**config.mk**
```make
export PLATFORM = ihp-sg13g2
export DESIGN_NAME = soglia_detector
export DESIGN_NICKNAME = d
export VERILOG_FILES = /design/src/rtl/soglia_detector.sv
export SDC_FILE = /design/constraint.sdc
export NUM_CORES = 1
export LEC_CHECK = 0
export BUFFER_PORTS_ARGS = -buffer_cell sg13g2_buf_2
export CORE_MARGIN = 22
export CORE_UTILIZATION = 60
export DETAILED_ROUTE_END_ITERATION = 8
export GPL_TIMING_DRIVEN = 0
export PLACE_DENSITY = 0.86
export SETUP_SLACK_MARGIN = 0.15
export SYNTH_ARGS = -nofsm -noshare
export SYNTH_HDL_FRONTEND = slang
export SYNTH_SLANG_ARGS = --single-unit
export TNS_END_PERCENT = 100
```
**constraint.sdc**
```tcl
create_clock -name clk -period 4 [get_ports clk]
set_input_delay 0.2 -clock clk [delete_from_list [all_inputs] [get_ports clk]]
set_output_delay 0.2 -clock clk [all_outputs]
set_load 0.01 [all_outputs]
```
**src/rtl/soglia_detector.sv**
```systemverilog
// Latches a signed threshold and declares an event after MIN_LEN consecutive valid samples above it, then holds off for HOLDOFF valid samples.
// Outputs are registered one cycle after the deciding sample; there is no backpressure, and valid_in=0 cycles freeze all sample-driven state.
module soglia_detector #(
  parameter int MIN_LEN = 4,
  parameter int HOLDOFF = 8,
  parameter int CNT_W   = 16
) (
  input  logic                    clk,
  input  logic                    rst,
  input  logic signed [11:0]      soglia,
  input  logic                    thr_load,
  input  logic                    valid_in,
  input  logic signed [11:0]      sample,
  input  logic                    cnt_clr,
  output logic                    detect,
  output logic                    peak_valid,
  output logic signed [11:0]      peak_out,
  output logic [CNT_W-1:0]        det_count,
  output logic                    busy
);

  localparam int RW = $clog2(MIN_LEN + 1);
  localparam int HW = (HOLDOFF > 0) ? $clog2(HOLDOFF + 1) : 1;

  typedef enum logic [1:0] {S_IDLE, S_ARM, S_EVENT, S_HOLD} state_t;

  state_t             state, state_nxt;
  logic signed [11:0] thr;
  logic signed [11:0] peak, peak_nxt;
  logic [RW-1:0]      run, run_nxt;
  logic [HW-1:0]      hold, hold_nxt;
  logic               detect_nxt, pv_nxt, above;

  // Uses the registered threshold, so a load only affects later samples.
  assign above = (sample > thr);

  always_comb begin
    state_nxt  = state;
    run_nxt    = run;
    peak_nxt   = peak;
    hold_nxt   = hold;
    detect_nxt = 1'b0;
    pv_nxt     = 1'b0;
    if (valid_in) begin
      case (state)
        S_IDLE: begin
          if (above) begin
            run_nxt  = RW'(1);
            peak_nxt = sample;
            if (MIN_LEN == 1) begin
              state_nxt  = S_EVENT;
              detect_nxt = 1'b1;
            end else begin
              state_nxt = S_ARM;
            end
          end
        end
        S_ARM: begin
          if (above) begin
            run_nxt = run + 1'b1;
            if (sample > peak) peak_nxt = sample;
            if (run_nxt == RW'(MIN_LEN)) begin
              state_nxt  = S_EVENT;
              detect_nxt = 1'b1;
            end
          end else begin
            run_nxt   = '0;
            state_nxt = S_IDLE;
          end
        end
        S_EVENT: begin
          if (above) begin
            if (sample > peak) peak_nxt = sample;
          end else begin
            pv_nxt  = 1'b1;
            run_nxt = '0;
            if (HOLDOFF == 0) begin
              state_nxt = S_IDLE;
            end else begin
              hold_nxt  = HW'(HOLDOFF);
              state_nxt = S_HOLD;
            end
          end
        end
        S_HOLD: begin
          if (hold <= HW'(1)) begin
            hold_nxt  = '0;
            state_nxt = S_IDLE;
          end else begin
            hold_nxt = hold - 1'b1;
          end
        end
        default: state_nxt = S_IDLE;
      endcase
    end
  end

  always_ff @(posedge clk or posedge rst) begin
    if (rst) begin
      state      <= S_IDLE;
      thr        <= 12'sh7FF;
      run        <= '0;
      peak       <= '0;
      hold       <= '0;
      detect     <= 1'b0;
      peak_valid <= 1'b0;
      peak_out   <= '0;
      det_count  <= '0;
      busy       <= 1'b0;
    end else begin
      state      <= state_nxt;
      run        <= run_nxt;
      peak       <= peak_nxt;
      hold       <= hold_nxt;
      detect     <= detect_nxt;
      peak_valid <= pv_nxt;
      busy       <= (state_nxt != S_IDLE);
      if (thr_load) thr <= soglia;
      if (pv_nxt) peak_out <= peak;
      // A clear coinciding with a new detection leaves that detection counted.
      if (cnt_clr)
        det_count <= detect_nxt ? CNT_W'(1) : '0;
      else if (detect_nxt && (det_count != {CNT_W{1'b1}}))
        det_count <= det_count + 1'b1;
    end
  end

endmodule

```
# Yosys cells after proc, flatten, opt, wreduce, memory -nomap -nowiden
# Cells that the tools add are included.
# totals
regBits	64
inputBits	29
wordCells	64
# op_classes
add_sub_neg	3
n_lt_le_gt_ge	3
n_eq_ne	9
mux	28
n_reduce_logical	11
# ops
operator	count
$mux 12	3
$mux 16	2
$gt 12x12->1	2
$pmux 12 s2	1
$add 16x1->16 const B	1
$ne 16x16->1 const B	1
$mux 2	6
$mux 3	3
$pmux 3 s3	1
$mux 1	8
$mux 4	2
$pmux 2 s4	1
$pmux 4 s2	1
$reduce_bool 2->1	4
$reduce_and 5->1	1
$eq 2x2->1 const B	2
$le 4x1->1 const B	1
$ne 2x1->1 const B	2
$ne 2x2->1 const B	2
$reduce_and 4->1	1
$sub 4x1->4 const B	1
$add 3x1->3 const B	1
$eq 3x3->1 const B	1
$reduce_and 3->1	1
other kinds (5)	5

# Longest topological paths before layout
# Gate-level depths: netlist of run 1.
# logic_depth
word_depth	9
mapped_depth	11
ltp_nobuf	9

# Worst setup path after synthesis of run 1
# No wires, ideal clock.
# synth_path
path_type	flip-flop to flip-flop
start	register thr[7]
end	register peak_out[0]
setup_time_ps	118
arrival_ps	1377
path_slack_ps	2505
stages_incl_launch_ff	12
n_path_buf	3
synth_period_minus_slack_ps	1495
path_cell_list	dfrbpq_1 -> xor2_1 -> and4_1 -> and4_1 -> a221oi_1 -> o21ai_1 -> buf_4 -> nand2_2 -> or3_1 -> buf_4 -> buf_16 -> mux2_1
# synth_via
elab_chain_cells	4
# synth_rtl
item	line	text
start: declaration	28	logic signed [11:0] thr;
start signal: assignment	118	if (thr_load) thr <= soglia;
$gt 12x12->1	35	assign above = (sample > thr);
$mux 1	72	if (above) begin
$mux 1	45	case (state)
$mux 1	44	if (valid_in) begin
end signal: assignment	119	if (pv_nxt) peak_out <= peak;
end: declaration	17	output logic signed [11:0] peak_out,
# Every way passes these cells.
# A chain may end at the register's enable or synchronous reset.

# Worst setup path in the final report of run 1
# layout_path
start	register det_count[6]
end	register det_count[6]
# layout_via
elab_chain_cells	3
# layout_rtl
item	line	text
start: declaration	18	output logic [CNT_W-1:0] det_count,
start signal: assignment	122	det_count <= detect_nxt ? CNT_W'(1) : '0;
start signal: assignment	124	det_count <= det_count + 1'b1;
$add 16x1->16 or $ne 16x16->1 (tied branches)	124, 123	
$mux 16 or $logic_and 1x1->1 (tied branches)	123	else if (detect_nxt && (det_count != {CNT_W{1'b1}}))
$mux 16 or $reduce_bool 2->1 (tied branches)	n/a	
# Parallel ways exist; a longest one is shown, timed or not. The select of a mux whose other input is x is not followed.

==> impl_metrics.ini, run 1 <==
[place]
io_buffers = 58
dp_hpwl_mm = 9.28
gp_congestion = 0.503
pre_cts_ws_ns = 2.04

[sta]
drv_fanout = 1
rsz0062_at_grt = false
drv_slew = 0
setup_slack_ns = 2.07
skew_ns = 0.00653
setup_violations = 0
hold_viol_final = 0
slew_headroom = 0.889
tns_ns = 0
finalCritPeriodShare = 0.483
fin_crit_ns = 1.93
tightest_slew_ns = 0.279
fmax_mhz = 518

[floorplanning]
die_h_um = 146
core_um2 = 10000
die_area_um2 = 21500
taps = 0
chipWidth_um = 146
initial_utilization = 0.627
rows = 26
io_pins = 60

[global_route]
grt_pass1_wl_mm = 19.0
grt_start_max_net_pins = 17
overflow = 0
grt_pass1_vias = 3003
antenna_found_initial = 0
track_usage = 0.0790

[power_and_ir_drop]
power_frac_seq = 0.576
combPwrFrac = 0.185
swShare = 0.221
pwr_density_cell_nw_per_um2 = 265
ir_drop_uv = 3180
p_leak_nw = 211
p_int_mw = 1.56
switchingPower_mw = 0.441
clkPwrFrac = 0.238

[setup_path]
reg2reg_depth = 11
critPathKind = reg -> reg
start_kind = flip-flop
critPathArrivalTime_ns = 2.13
required_ns = 4.20
worstPathMaxFanout = 8
cp-end-kind = flip-flop

[route]
drt_iter0_markers = 220
first_pass_iters = 4
wire_per_inst_um = 25.5
final_antenna_net_count = 0
routed_wl_mm = 12.2
drc = 0
vias = 3034
avgViaCountPerCell = 6.35

[run]
drv_cap = 0

[synth]
ys_ff_latch = 64
synth_cell_types = 32
yosysWarnings = 1
syn_avg_cell_area_um2 = 16.9
synthCells = 372
synth_nets = 401
seq_area_frac_synth = 0.497
netlist_area_um2 = 6300

[clocking]
clk_pin_slew_ns = 0.03
cts_tree = done
cts_sinks = 64
htreeDepth = 4
cts_max_path_buffers = 2
cts_inserted_buffers = 17
clk_latency_ns = 0.33
cts-root-buf = buf_4

[finish]
nets = 509
diodes = 0
syn_to_final_growth_pct = 19.3
drive_above_1_share = 0.182
fin_util = 0.748

[status]
failed_checks = max-fanout violations
status = complete, but fails checks

[worst_hold_path]
hold_class = in -> reg
whs_path_depth = 2
cell usage after synthesis (all sizes together):
library cell	number	share of area
nand2	17	0.021
a221oi	3	0.0069
nor4	5	0.010
mux2	26	0.075
or2	4	0.0058
inv	29	0.025
buf	14	0.029
nand3	11	0.016
nor2	31	0.036
nor3	8	0.014
nand2b	13	0.019
nand3b	2	0.0040
and3	2	0.0040
a21o	3	0.0060
and2	10	0.014
dfrbpq	64	0.50
a21oi	41	0.060
nor2b	4	0.0058
xor2	4	0.0092
a22oi	10	0.017
or3	12	0.024
and4	6	0.014
xnor2	7	0.016
o21ai	30	0.043
nand4	16	0.028
sequential cells by signal, indices dropped and copies added, names as in the netlist:
signal	cells
thr	12
peak_out	12
peak_valid	1
detect	1
det_count	16
peak	12
busy	1
run	3
hold	4
state	2
repair_timing:
| action | CTS | global route |
|---|---|---|
| hold buffers | 6 | 2 |
| gates resized for setup | 0 | 0 |
| setup buffers | 0 | 0 |
| endpoints found under the hold margin | 6 | 2 |
logic make-up after synthesis:
kind of cell | Yosys count | share of synthesized area
and+or+nand+nor | 141 | 0.215
DFF | 64 | 0.497
buffers and inverters | 43 | 0.0544
xor gates and xnor gates | 11 | 0.0253
muxes | 26 | 0.0748
AOI/OAI and AO/OA | 87 | 0.133
area by class of cell:
cell class | count | area (um2)
sequential | 64 | 3140
multi-input combinational | 265 | 2830
fill | 431 | 2530
buffer | 14 | 185
clock buffer | 17 | 392
timing repair buffer | 89 | 824
inverter | 29 | 158
layer usage:
layer   global-route usage  part of all wire  routed length, um
Metal5                   0                 0                  0
Metal4                   0             0.033                405
Metal3               0.115              0.42               5110
Metal2               0.213              0.55               6680
critical path, cell delays in order (launching register included):
cell and delay, ns:
dfrbpq_1 0.25, and4_1 0.23, nand4_1 0.29, nor3_2 0.17, nand4_1 0.14, nand4_1 0.07
a21o_1 0.09, buf_4 0.12, buf_8 0.08, buf_1 0.18, o21ai_1 0.11, a21oi_1 0.08
cells in the final DEF, fill, tap and decap left out, types with 12 or more instances in the layout:
master	instances
a21oi_1	40
buf_1	31
buf_2	58
buf_8	17
dfrbpq_1	64
inv_1	29
mux2_1	26
nand2_1	15
nand2b_1	13
nand4_1	16
nor2_1	31
o21ai_1	30
or3_1	12
power by group through the flow:
stage          registers (mW)  logic, mW  clock network [mW]
2_1_floorplan            1.14      0.250                   0
6_report                 1.15      0.370               0.476
4_1_cts                  1.15      0.367               0.480
3_3_place_gp             1.16      0.340                   0
5_1_grt                  1.17      0.406               0.508
3_5_place_dp             1.16      0.361                   0
path summary, 6_finish.rpt:
kind / startpoint / endpoint / slack [ns]
worst max-delay path: det_count[6] / det_count[6] / 2.07
max in group asynchronous: rst / peak_out[7] / 3.16
min in group asynchronous: rst / thr[0] / 0.38
worst max register to register: det_count[6] / det_count[6] / 2.07
worst min-delay path: soglia[0] / thr[0] / 0.01
worst min register to register: peak_out[4] / peak_out[4] / 0.32
metrics by stage:
| step | power [mW] | area [um2] | hold slack (ns) | std cells |
|---|---|---|---|---|
| final | 2.00 | 7520 | 0.0145 | 478 |
| after global routing | 2.08 | 7520 | 0.0000579 | 478 |
| after CTS | 2.00 | 7490 | 0.000889 | 476 |
| after detailed placement | 1.52 | 7000 | 0.309 | 453 |
| after global placement | 1.50 | 6830 | 0.307 | 430 |
| after floorplan | 1.39 | 6300 | 0.276 | 372 |
No activity file was read; power rests on OpenSTA's default activity.
==> run 2, diff against run 1 <==
--- a/config.mk
+++ b/config.mk
@@ -7,10 +7,10 @@
 export LEC_CHECK = 0
 export BUFFER_PORTS_ARGS = -buffer_cell sg13g2_buf_2
 export CORE_MARGIN = 22
-export CORE_UTILIZATION = 60
+export CORE_UTILIZATION = 57
 export DETAILED_ROUTE_END_ITERATION = 8
 export GPL_TIMING_DRIVEN = 0
-export PLACE_DENSITY = 0.86
+export PLACE_DENSITY = 0.82
 export SETUP_SLACK_MARGIN = 0.15
 export SYNTH_ARGS = -nofsm -noshare
 export SYNTH_HDL_FRONTEND = slang
==> constraint.sdc (replaced) <==
create_clock -name clk -period 1.9 [get_ports clk]
set_input_delay 0.095 -clock clk [delete_from_list [all_inputs] [get_ports clk]]
set_output_delay 0.095 -clock clk [all_outputs]
set_load 0.01 [all_outputs]
==> run 2 against run 1 <==
Compared with the run above: the run still ends with max-fanout violations unresolved; critical path type is now in -> reg; clock skew decreased by 0.0025 ns; final area increased by 8.3%; combinational power increased by 140%; routed wire length increased by 10%; non-clock buffer count increased by 35; largest cell class unchanged; via count increased by 8.0%; highest routed layer unchanged; sequential cell count unchanged; global-route usage increased by 0.077 points; core utilization increased by 1.4 points; worst hold slack improved by 0.023 ns; total power increased by 120%; sequential share of layout area decreased by 2.9 points.
==> impl_metrics.ini, run 2 (synthesis gave the netlist of run 1 again) <==
[sta]
setup_slack_ns = 0.201
hold_viol_final = 0
finalCritPeriodShare = 0.894
drv_slew = 0
whs_ns = 0.0378
tightest_slew_ns = 0.247
tns_ns = 0
slew_headroom = 0.902
drv_fanout = 1
setup_violations = 0
fmax_mhz = 588
rsz0062_at_grt = false
skew_ns = 0.00408
fin_crit_ns = 1.70

[clocking]
clk_latency_ns = 0.34
htreeDepth = 4
clk_pin_slew_ns = 0.03
cts_sinks = 64
cts_max_path_buffers = 2
cts-root-buf = buf_4
cts_tree = done
cts_inserted_buffers = 17

[global_route]
track_usage = 0.0798
grt_pass1_vias = 3056
grt_pass1_wl_mm = 19.7
grt_start_max_net_pins = 17
antenna_found_initial = 0
overflow = 0

[setup_path]
cpMaxStageDelayCell = dlygate4sd3_1
worstPathMaxFanout = 8
crit_family = buffers and inverters
cp-end-kind = flip-flop
crit_path_frequent_cell = buf_8
start_kind = primary input
crit_path_cell_trace = dlygate4sd3_1 > buf_2 > nor2_1 > or2_1 > and4_1 > a221oi_1 > o21ai_1 > buf_4 > nand2_2 > or3_1 > buf_8 > buf_16 > buf_8 > mux2_1
critPathBufInv = 6
critPathArrivalTime_ns = 1.91
critPathKind = in -> reg
required_ns = 2.11
slowest_delay_ns = 0.37

[floorplanning]
initial_utilization = 0.590
io_pins = 60
core_um2 = 10700
chipWidth_um = 149
die_h_um = 149
taps = 0
rows = 27
die_area_um2 = 22200

[place]
io_buffers = 58
gp_congestion = 0.521
dp_hpwl_mm = 8.93
placed_cells = 452
pre_cts_ws_ns = 0.00401
post_dp_cell_area_um2 = 6990

[finish]
final_cell_mix = 54 x buf_2, 53 x dfrbpq_1, 43 x buf_1
syn_to_final_growth_pct = 29.1
fillers = 432
fin_area_um2 = 8140
drive_above_1_share = 0.203
largest-register = det_count
multi_input_area_um2 = 2840
regArea_um2 = 3160
final_cells = 513
nets = 544
largest_register_ffs = 16
layout_commonest_cell = buf_2
fin_util = 0.762
diodes = 0

[power_and_ir_drop]
ir_drop_uv = 4970
pwr_density_cell_nw_per_um2 = 533
combPwrFrac = 0.201
power_mw = 4.34
power_frac_seq = 0.564
swShare = 0.227
p_leak_nw = 225
switchingPower_mw = 0.986
p_int_mw = 3.35
clkPwrFrac = 0.235

[route]
drc = 0
top_layer = Metal4
vias = 3277
routed_wl_mm = 13.4
metal4_wirelength_um = 798
metal2Wirelength_mm = 7.16
avgViaCountPerCell = 6.39
final_antenna_net_count = 0
first_pass_iters = 4
wl_metal3_mm = 5.49
drt_iter0_markers = 318
wire_per_inst_um = 26.2

[worst_hold_path]
hold_class = in -> reg

[run]
drv_cap = 0

[status]
status = complete, but fails checks
failed_checks = max-fanout violations
run 2: cell types whose count changed in the layout (fill, tap and decap cells not counted), moves of 2 or more:
cell	previous run	this run
dlygate4sd2_1	0	2
buf_2	58	54
dfrbpq_1	64	53
dfrbpq_2	0	11
buf_8	17	22
dlygate4sd3_1	8	26
buf_1	31	43
buf_16	1	3
run 2: path summary, 6_finish.rpt:
check / start / to / slack, ns / cells past startpoint
max in group asynchronous: rst / det_count[2] / 0.98 / 6
worst max-delay path: sample[10] / peak_out[5] / 0.20 / 14
worst min register to register: thr[9] / thr[9] / 0.31 / 2
worst min-delay path: thr_load / thr[9] / 0.04 / 3
min in group asynchronous: rst / peak_out[9] / 0.26 / 4
worst max register to register: thr[3] / det_count[8] / 0.20 / 12
run 2: layout make-up:
class | instances | share of cell area
inverter | 29 | 0.0196
buffer | 14 | 0.0276
timing repair buffer | 124 | 0.168
multi-input combinational | 265 | 0.349
sequential | 64 | 0.388
clock buffer | 17 | 0.0481
run 2: what timing repair did:
| action | in CTS | in global routing |
|---|---|---|
| endpoints found under the hold margin | 25 | 0 |
| setup endpoints to repair | 22 | 26 |
| hold buffers | 28 | 0 |
| setup buffers | 4 | 12 |
| resized for setup | 3 | 30 |
| pin swaps | 3 | 18 |
run 2: power by group through the flow:
stage / Clock, mW / Sequential [mW] / Combinational, mW
6_report: 1.02 / 2.45 / 0.871
5_1_grt: 1.08 / 2.48 / 0.941
4_1_cts: 1.03 / 2.43 / 0.809
3_5_place_dp: 0 / 2.44 / 0.754
3_3_place_gp: 0 / 2.43 / 0.716
2_1_floorplan: 0 / 2.41 / 0.526
run 2: worst register-to-register path, delay by kind of cell, from the launching register on:
family | cells | stage delay, ns
DFF | 1 | 0.20
and+or+nand+nor | 2 | 0.30
AOI/OAI and AO/OA | 5 | 0.60
buffers and inverters | 4 | 0.36
xor gates and xnor gates | 1 | 0.12
run 2: metal layers:
layer | vias up | track usage
Metal1 | 1655 | -
Metal2 | 1492 | 0.211
Metal3 | 130 | 0.117
Metal4 | 0 | 0.00317
Metal5 | - | 0
==> run 3, diff against run 2 <==
--- a/config.mk
+++ b/config.mk
@@ -5,12 +5,13 @@
 export SDC_FILE = /design/constraint.sdc
 export NUM_CORES = 1
 export LEC_CHECK = 0
+export ABC_AREA = 1
 export BUFFER_PORTS_ARGS = -buffer_cell sg13g2_buf_2
 export CORE_MARGIN = 22
-export CORE_UTILIZATION = 57
+export CORE_UTILIZATION = 60
 export DETAILED_ROUTE_END_ITERATION = 8
 export GPL_TIMING_DRIVEN = 0
-export PLACE_DENSITY = 0.82
+export PLACE_DENSITY = 0.86
 export SETUP_SLACK_MARGIN = 0.15
 export SYNTH_ARGS = -nofsm -noshare
 export SYNTH_HDL_FRONTEND = slang
==> constraint.sdc (replaced) <==
create_clock -name clk -period 2.2 [get_ports clk]
set_input_delay 0.11 -clock clk [delete_from_list [all_inputs] [get_ports clk]]
set_output_delay 0.11 -clock clk [all_outputs]
set_load 0.01 [all_outputs]
==> run 3 against run 2 <==
Compared with the run above: the run still ends with max-fanout violations unresolved; sequential cell count did not move; first-iteration DRC count is 8.8% lower; critical path type is now reg -> reg; combinational power shrank 5.9%; core utilization up 0.73 points.
==> impl_metrics.ini, run 3 <==
[clocking]
cts_inserted_buffers = 17
clk_pin_slew_ns = 0.03
clk_latency_ns = 0.33
cts_max_path_buffers = 2
cts_sinks = 64
htreeDepth = 4
cts_tree = done
cts-root-buf = buf_4

[route]
wire_per_inst_um = 23.3
drc = 0
first_pass_iters = 4
vias = 3581
drt_iter0_markers = 290
final_antenna_net_count = 0
avgViaCountPerCell = 5.99
routed_wl_mm = 13.9

[finish]
fin_util = 0.769
diodes = 0
layout_commonest_cell = nand2_1
fillers = 422
final_cell_mix = 96 x nand2_1, 61 x dfrbpq_1, 60 x buf_2
nets = 629
largest-register = det_count
final_cells = 598
largest_register_ffs = 16
syn_to_final_growth_pct = 27.1
drive_above_1_share = 0.186

[global_route]
antenna_found_initial = 0
grt_start_max_net_pins = 17
track_usage = 0.0872
grt_pass1_vias = 3411
grt_pass1_wl_mm = 21.3
overflow = 0

[setup_path]
worstPathMaxFanout = 7
critPathKind = reg -> reg
reg2reg_from = det_count[2]
startpoint = det_count[2]
critPathArrivalTime_ns = 2.26
start_kind = flip-flop
required_ns = 2.42
cp-end-kind = flip-flop

[floorplanning]
taps = 0
rows = 27
io_pins = 60
core_um2 = 10500
chipWidth_um = 147
die_area_um2 = 21600
die_h_um = 147
initial_utilization = 0.606

[synth]
synth.area.top_cells = dfrbpq_1 49%, nand2_1 12%, nor2_1 6.3%
yosysMostFrequentCell = nand2_1
ys_ff_latch = 64
synth_top_area_frac = 0.494
yosysTopAreaCell = dfrbpq_1
yosysWarnings = 1
synth_nets = 485
synth_flop_cell = dfrbpq_1
synthCells = 456
synth_cell_types = 27
netlist_area_um2 = 6350
seq_area_frac_synth = 0.494
synth_commonest_cells = 102 x nand2_1, 64 x dfrbpq_1, 55 x inv_1, 55 x nor2_1, 40 x nand3_1
syn_avg_cell_area_um2 = 13.9

[place]
dp_hpwl_mm = 9.80
io_buffers = 57
placed_cells = 537
gp_congestion = 0.538

[sta]
finalCritPeriodShare = 0.930
tightest_slew_ns = 0.254
rsz0062_at_grt = true
hold_viol_final = 0
skew_ns = 0.00447
drv_fanout = 1
whs_ns = 0.0100
slew_headroom = 0.899
fmax_mhz = 489
fin_crit_ns = 2.05
setup_violations = 0
drv_slew = 0
tns_ns = 0

[status]
status = complete, but fails checks
failed_checks = max-fanout violations

[power_and_ir_drop]
p_leak_nw = 215
pwr_density_cell_nw_per_um2 = 470
ir_drop_uv = 7490
power_mw = 3.79

[worst_hold_path]
hold_start = sample[5]
hold_class = in -> reg

[run]
drv_cap = 0
-- run 3: cell count changes after synthesis, moves of 11 or more --
cell | previous run | this run
nand2_1 | 15 | 102
nand3_1 | 11 | 40
inv_1 | 29 | 55
nor2_1 | 31 | 55
mux2_1 | 26 | 5
nor3_1 | 6 | 22
o21ai_1 | 30 | 15
nand4_1 | 16 | 3
or3_1 | 12 | 0
nand2_2 | 2 | 13
-- run 3: kinds of logic (layout without fill, tap and decap cells) --
| family | Yosys count | after routing | synth area share |
|---|---|---|---|
| simple gates | 258 | 258 | 0.334 |
| xor+xnor | 2 | 2 | 0.00457 |
| flops | 64 | 64 | 0.494 |
| mux | 5 | 5 | 0.0143 |
| compound gates | 56 | 56 | 0.0831 |
| buf+inv | 71 | 213 | 0.0697 |
-- run 3: cell type report --
| type | instances | area, um2 | area share |
|---|---|---|---|
| sequential | 64 | 3140 | 0.389 |
| multi-input combinational | 321 | 2800 | 0.347 |
| timing repair buffer | 125 | 1290 | 0.160 |
| inverter | 56 | 307 | 0.0380 |
| buffer | 15 | 136 | 0.0169 |
| clock buffer | 17 | 392 | 0.0486 |
-- run 3: where the power goes --
part / switching (mW) / total [mW] / internal [mW]
registers: 0.132 / 2.11 / 1.98
clock network: 0.316 / 0.863 / 0.546
logic: 0.467 / 0.820 / 0.353
-- run 3: through the flow --
step / cell area, um2 / setup slack (ns)
floorplan: 6350 / 0.458
global placement: 6870 / 0.212
detailed placement: 7040 / -0.0839
CTS: 7870 / 0.171
global route: 8070 / -0.00196
finish: 8070 / 0.153
-- run 3: per-layer routing --
layer   vias to the layer above  routed length (um)  track usage
Metal5                        -                   0            0
Metal4                        0                1080      0.00477
Metal3                      172                5820        0.127
Metal2                     1596                7050        0.230
Metal1                     1813                   -            -
-- run 3: path summary, 6_finish.rpt --
kind	endpoint	slack (ns)	cells past startpoint
worst max-delay path	det_count[7]	0.15	19
worst min-delay path	peak[5]	0.01	3
worst max register to register	det_count[7]	0.15	19
worst min register to register	peak[7]	0.29	2
max in group asynchronous	peak_out[0]	1.56	5
min in group asynchronous	peak_out[4]	0.32	4
-- run 3: worst max-delay path: stages, from the launching register on --
cell and delay, ns:
dfrbpq_2 0.19, nand3_1 0.11, nor2b_2 0.08, nand3_1 0.13, nor2b_2 0.11, nand2_2 0.07
nor2b_2 0.10, nand2_2 0.09, nor3_2 0.10, nand3_1 0.11, buf_4 0.11, nor3_2 0.12
inv_1 0.05, nand3_1 0.04, buf_4 0.12, nand2_2 0.11, buf_8 0.12, buf_2 0.10
nand2_2 0.04, nand2_1 0.04
-- run 3: what timing repair did --
item	in CTS	in global routing
cloned	0	0
pin swaps	3	4
endpoints found under the hold margin	25	0
gates resized for setup	5	13
setup buffers	4	16
hold buffers	24	0
setup endpoints to repair	11	26
